File: config.mk
export PLATFORM = asap7
export DESIGN_NAME = fifo_wr_arbiter
export DESIGN_NICKNAME = d
export VERILOG_FILES = /design/src/rtl/fifo_wr_arbiter.sv
export SDC_FILE = /design/constraint.sdc
export NUM_CORES = 1
export LEC_CHECK = 0
export ABC_AREA = 1
export BUFFER_PORTS_ARGS = -buffer_cell BUFx4_ASAP7_75t_R
export CAP_MARGIN = 20
export CELL_PAD_IN_SITES_DETAIL_PLACEMENT = 1
export CELL_PAD_IN_SITES_GLOBAL_PLACEMENT = 1
export CORE_UTILIZATION = 38
export CORNER = BC
export DETAILED_ROUTE_END_ITERATION = 16
export GPL_ROUTABILITY_DRIVEN = 0
export GPL_TIMING_DRIVEN = 0
export PLACE_DENSITY = 0.95
export SLEW_MARGIN = 0
export SYNTH_ARGS = -nofsm -noshare
export SYNTH_HDL_FRONTEND = slang
export SYNTH_SLANG_ARGS = --single-unit
File: constraint.sdc
# times in ps, capacitances in fF
create_clock -name clk -period 450 [get_ports clk]
set_input_delay 0 -clock clk [delete_from_list [all_inputs] [get_ports clk]]
set_output_delay 0 -clock clk [all_outputs]
set_load 2 [all_outputs]
File: src/rtl/fifo_wr_arbiter.sv
// ---------------------------------------------------------------------------
// fifo_wr_arbiter
//   Shares one synchronous FIFO write port among NUM_REQ producers. Arbitration
//   is round-robin and locked per packet. Each accepted beat is written as
//   {grant_id, payload}, so the downstream FIFO needs a width of
//   DATA_WIDTH + ID_W and the consumer can demultiplex by source.
//
// Parameters
//   NUM_REQ     number of requesters (>= 2)
//   DATA_WIDTH  payload width per requester
//   MAX_BEATS   beats per grant before a forced release (>= 1)
//   ID_W        source tag width, $clog2(NUM_REQ) (derived)
//
// Ports
//   clk             clock
//   rstn            synchronous active-low reset
//   i_req_valid     per-requester beat valid
//   i_req_last      per-requester last beat of packet
//   i_req_data      payloads; requester i at [i*DATA_WIDTH +: DATA_WIDTH]
//   o_req_ready     per-requester beat accepted (combinational)
//   i_fifo_full     FIFO full flag
//   o_fifo_w_en     FIFO write enable (combinational)
//   o_fifo_data_in  {grant_id, payload} (combinational)
//   o_grant_id      current owner (registered, holds its value in IDLE)
//   o_busy          high while a grant is held (XFER)
//   o_stat_beats    per-requester 16-bit saturating accepted-beat counters,
//                   present only when FIFO_ARB_STATS_EN is defined
//
// Optional feature macro: FIFO_ARB_STATS_EN
// ---------------------------------------------------------------------------
module fifo_wr_arbiter #(
  parameter int unsigned NUM_REQ    = 4,
  parameter int unsigned DATA_WIDTH = 8,
  parameter int unsigned MAX_BEATS  = 16,
  localparam int unsigned ID_W      = $clog2(NUM_REQ)
) (
  input  logic                          clk,
  input  logic                          rstn,
  input  logic [NUM_REQ-1:0]            i_req_valid,
  input  logic [NUM_REQ-1:0]            i_req_last,
  input  logic [NUM_REQ*DATA_WIDTH-1:0] i_req_data,
  output logic [NUM_REQ-1:0]            o_req_ready,
  input  logic                          i_fifo_full,
  output logic                          o_fifo_w_en,
  output logic [DATA_WIDTH+ID_W-1:0]    o_fifo_data_in,
  output logic [ID_W-1:0]               o_grant_id,
  output logic                          o_busy
`ifdef FIFO_ARB_STATS_EN
  ,
  output logic [NUM_REQ*16-1:0]         o_stat_beats
`endif
);

  // Beat counter must hold 0..MAX_BEATS-1 and stay at least one bit wide.
  localparam int unsigned CNT_W = (MAX_BEATS > 1) ? $clog2(MAX_BEATS) : 1;

  typedef enum logic {
    S_IDLE = 1'b0,
    S_XFER = 1'b1
  } state_t;

  state_t             r_state;
  logic [ID_W-1:0]    r_rr_ptr;
  logic [ID_W-1:0]    r_grant;
  logic [CNT_W-1:0]   r_beat_cnt;
  logic               r_busy;

  logic               w_any_req;
  logic [ID_W-1:0]    w_pick;
  logic               w_own_valid;
  logic               w_own_last;
  logic [DATA_WIDTH-1:0] w_own_data;
  logic               w_ready;
  logic               w_xfer;
  logic               w_cnt_max;
  logic               w_release;
  logic [ID_W-1:0]    w_next_ptr;

  // Round-robin pick: first valid requester scanning from r_rr_ptr upward.
  always_comb begin
    int unsigned idx;
    logic        found;
    w_pick    = '0;
    w_any_req = |i_req_valid;
    found     = 1'b0;
    idx       = 0;
    for (int unsigned k = 0; k < NUM_REQ; k++) begin
      idx = 32'(r_rr_ptr) + k;
      if (idx >= NUM_REQ) idx = idx - NUM_REQ;
      if (!found && i_req_valid[ID_W'(idx)]) begin
        w_pick = ID_W'(idx);
        found  = 1'b1;
      end
    end
  end

  // Owner-side view of the request bus.
  assign w_own_valid = i_req_valid[r_grant];
  assign w_own_last  = i_req_last[r_grant];
  assign w_own_data  = i_req_data[r_grant*DATA_WIDTH +: DATA_WIDTH];

  // Ready is gated by rstn so nothing is written while reset is asserted.
  assign w_ready   = rstn & (r_state == S_XFER) & ~i_fifo_full;
  assign w_xfer    = w_ready & w_own_valid;
  assign w_cnt_max = (r_beat_cnt == CNT_W'(MAX_BEATS - 1));
  // Last beat and beat limit coinciding still gives a single release.
  assign w_release = w_xfer & (w_own_last | w_cnt_max);

  assign w_next_ptr = (r_grant == ID_W'(NUM_REQ - 1)) ? '0 : r_grant + ID_W'(1);

  // Write-side outputs: the FIFO captures the beat at the same edge.
  assign o_req_ready    = w_ready ? (NUM_REQ'(1) << r_grant) : '0;
  assign o_fifo_w_en    = w_xfer;
  assign o_fifo_data_in = {r_grant, w_own_data};
  assign o_grant_id     = r_grant;
  assign o_busy         = r_busy;

  // Arbitration FSM with its registered outputs.
  always_ff @(posedge clk) begin
    if (!rstn) begin
      r_state    <= S_IDLE;
      r_rr_ptr   <= '0;
      r_grant    <= '0;
      r_beat_cnt <= '0;
      r_busy     <= 1'b0;
    end else begin
      case (r_state)
        S_IDLE: begin
          if (w_any_req) begin
            r_grant <= w_pick;
            r_state <= S_XFER;
            r_busy  <= 1'b1;
          end
        end
        S_XFER: begin
          // Owner keeps the grant through bubbles and full stalls.
          if (w_release) begin
            r_state    <= S_IDLE;
            r_busy     <= 1'b0;
            r_rr_ptr   <= w_next_ptr;
            r_beat_cnt <= '0;
          end else if (w_xfer) begin
            r_beat_cnt <= r_beat_cnt + CNT_W'(1);
          end
        end
        default: begin
          r_state <= S_IDLE;
          r_busy  <= 1'b0;
        end
      endcase
    end
  end

`ifdef FIFO_ARB_STATS_EN
  logic [15:0] r_stat [NUM_REQ];

  // Per-requester accepted-beat counters, saturating at 16'hFFFF.
  always_ff @(posedge clk) begin
    for (int unsigned i = 0; i < NUM_REQ; i++) begin
      if (!rstn) begin
        r_stat[i] <= '0;
      end else if (w_xfer && (r_grant == ID_W'(i)) && (r_stat[i] != 16'hFFFF)) begin
        r_stat[i] <= r_stat[i] + 16'd1;
      end
    end
  end

  for (genvar gi = 0; gi < NUM_REQ; gi++) begin : g_stat_out
    assign o_stat_beats[gi*16 +: 16] = r_stat[gi];
  end
`endif

endmodule

==> impl_metrics.csv <==
group,metric,value,unit
outcome,status,"finished clean",
place,post-place-ws,246,ps
drt,drt_iter0_markers,34,
setup_path,timing.rr.start,"o_grant_id[0]",
floorplanning,die_w,8.61,µm
final_layout,area_growth,47.7,%
floorplanning,start_util,39.3,%
drt,antenna_left,0,
place,placed_area,24.1,µm²
timing,slew_violations,0,
global_routing,grt_util_all_layers,7.29,%
clock_network,cts_tree,"built",
min_path,hp-start,"rstn",
synth,syn_area,16.6,µm²
setup_path,critPathMaxFanout,8,
synth,yosys-top-cells-area,"DFFHQNx1 (18%), NAND2x1 (16%), OAI21x1 (9.1%), AO221x1 (7.0%), AOI21x1 (7.0%)",
floorplanning,rows,24,
job,drv_cap,0,
timing,setup_violations,0,
drt,via_count,1500,
drt,routed_via_density,5.75,
final_layout,diodes,0,
pwr,ir_drop,1140,µV
timing,worst_slew_pin_slew,73.6,ps
clock_network,clockRootBuffer,"BUFx2",
pwr,powerDensity,5230,nW/µm²
synth,ys.flop_type,"DFFHQNx1",
setup_path,critPathLaunchType,"flip-flop",
pwr,finalPower,128,µW
place,io_buffers,60,
drt,route.detailed.drc,0,
clock_network,cts_hold_buf,1,
clock_network,htreeDepth,1,
clock_network,clk_pin_slew,15,ps
timing,finClkSkew,1.59,ps
setup_path,startpoint,"o_grant_id[0]",
global_routing,grt_max_degree,11,
final_layout,drive_gt1_share,45.1,%
place,dp_hpwl,387,µm
setup_path,required,450,ps
clock_network,clk_latency,29,ps
synth,avgSynthCellArea,0.112,µm²
clock_network,clock_path_buffers,2,
floorplanning,io_pins,61,
timing,finalWorstPathRequiredPeriod,219,ps
final_layout,n_fill_cell,359,
synth,syn_nets,191,
global_routing,grt_overflow,0,
timing,slew_headroom,77.0,%
global_routing,grt_pass1_vias,1459,
floorplanning,core,42.3,µm²
setup_path,crit_arrival,219,ps
setup_path,crit_type,"flip-flop to output pin",
pwr,power_leakage,15.3,nW
timing,worst_slack,231,ps
final_layout,finalInstanceArea,24.6,µm²
clock_network,cts_resized,0,
floorplanning,die_h,8.61,µm
timing,fmax,4.57,GHz
synth,ys_warn_count,1,
timing,period_share,48.7,%
timing,holdWs,3.97,ps
drt,wl_per_cell,1.67,µm
synth,synth.distinct_cells,29,
timing,tns,0,ps
final_layout,finalNetCount,257,
final_layout,fin_util,58.0,%
synth,synth_seq_cells,10,
timing,hold_violations,0,
synth,synth_top_area_cell,"DFFHQNx1",
min_path,worstHoldPathType,"primary input to flip-flop",
timing,grt_setup_unrepaired,"false",
place,numPlacedInstances,256,
clock_network,cts.sinks,10,
drt,routed_wl,435,µm
drt,dr.pass1.iters,4,
global_routing,grt_pass1_wl,709,µm
synth,async_reset_ff_share,0,%
setup_path,worstSetupEndpointType,"output pin",
clock_network,cts_setup_buffers,0,
synth,synth_most_common_cell,"NAND2x1",
synth,netlist.area_leader.share,17.5,%
floorplanning,dieArea,74.2,µm²
synth,syn_inst,148,
synth,ys_seq_area_share,17.5,%
synth,netlist_top_cells_count,"NAND2x1 (30), INVx1 (18), OAI21x1 (13)",
final_layout,layout.cells.non_filler,261,
clock_network,cts_buffers,3,
[layout by cell type (no fill, tap or decap)]
master and count:
AND2x2 8, AND3x1 1, AO21x1 1, AO221x1 8, AO22x1 8, AOI21x1 10, AOI22x1 2, BUFx2 8
BUFx3 1, BUFx4 60, BUFx4f 2, BUFx6f 1, DFFHQNx1 10, INVx1 18, INVx2 2, INVx3 1
INVx4 1, INVx5 1, NAND2x1 30, NAND2x2 1, NAND3x1 3, NOR2x1 11, NOR2x2 4, NOR3x1 1
OA21x2 2, OAI21x1 13, OR2x2 1, OR4x1 1, XNOR2x2 1, XOR2x2 2
[layer usage]
layer	global-route usage [%]	vias to the layer above	wire length, µm
M7	0	-	0
M6	0	0	0
M5	1.21	0	13
M4	3.29	24	41
M3	14.3	80	196
M2	16.4	776	183
M1	-	620	-
[where the power goes]
part           internal (mW)  switching (mW)  total (mW)
clock network         0.0143          0.0119      0.0262
registers             0.0353         0.00248      0.0378
logic                 0.0354          0.0290      0.0644
[path summary, 6_finish.rpt]
check                      to  slack, ps  cells past startpoint
hold / removal         o_busy          4                      4
hold reg to reg        o_busy         36                      1
setup / recovery  o_fifo_w_en        231                      6
setup reg to reg      r_state        247                      6
[state kept, by name, summed over array words and instances, names as in the netlist]
name	cells
o_busy	1
o_grant_id	2
r_beat_cnt	4
r_rr_ptr	2
r_state	1
[cell type report]
type,instances,area [µm²],share of cell area [%]
well taps,48,1.40,5.70
multi-input cells,108,11.9,48.5
clock buffers,4,0.335,1.37
repair buffers,61,6.20,25.2
inverters,23,1.17,4.75
flip-flops and latches,10,2.92,11.9
plain buffers,7,0.642,2.61
[worst max-delay path, cell delays in order (launching register included)]
cell      delay, ps
DFFHQNx1         61
AND2x2           30
AOI22x1          13
INVx2             6
OAI21x1          34
INVx4            17
BUFx4            25
[kinds of logic after synthesis]
| logic type | Yosys count | synth area share, % |
|---|---|---|
| buffers and inverters | 30 | 10.9 |
| and+or+nand+nor | 61 | 35.7 |
| xor gates and xnor gates | 3 | 2.89 |
| DFF | 10 | 17.5 |
| AOI/OAI and AO/OA | 44 | 33.0 |
No activity file was read; power rests on OpenSTA's default activity.
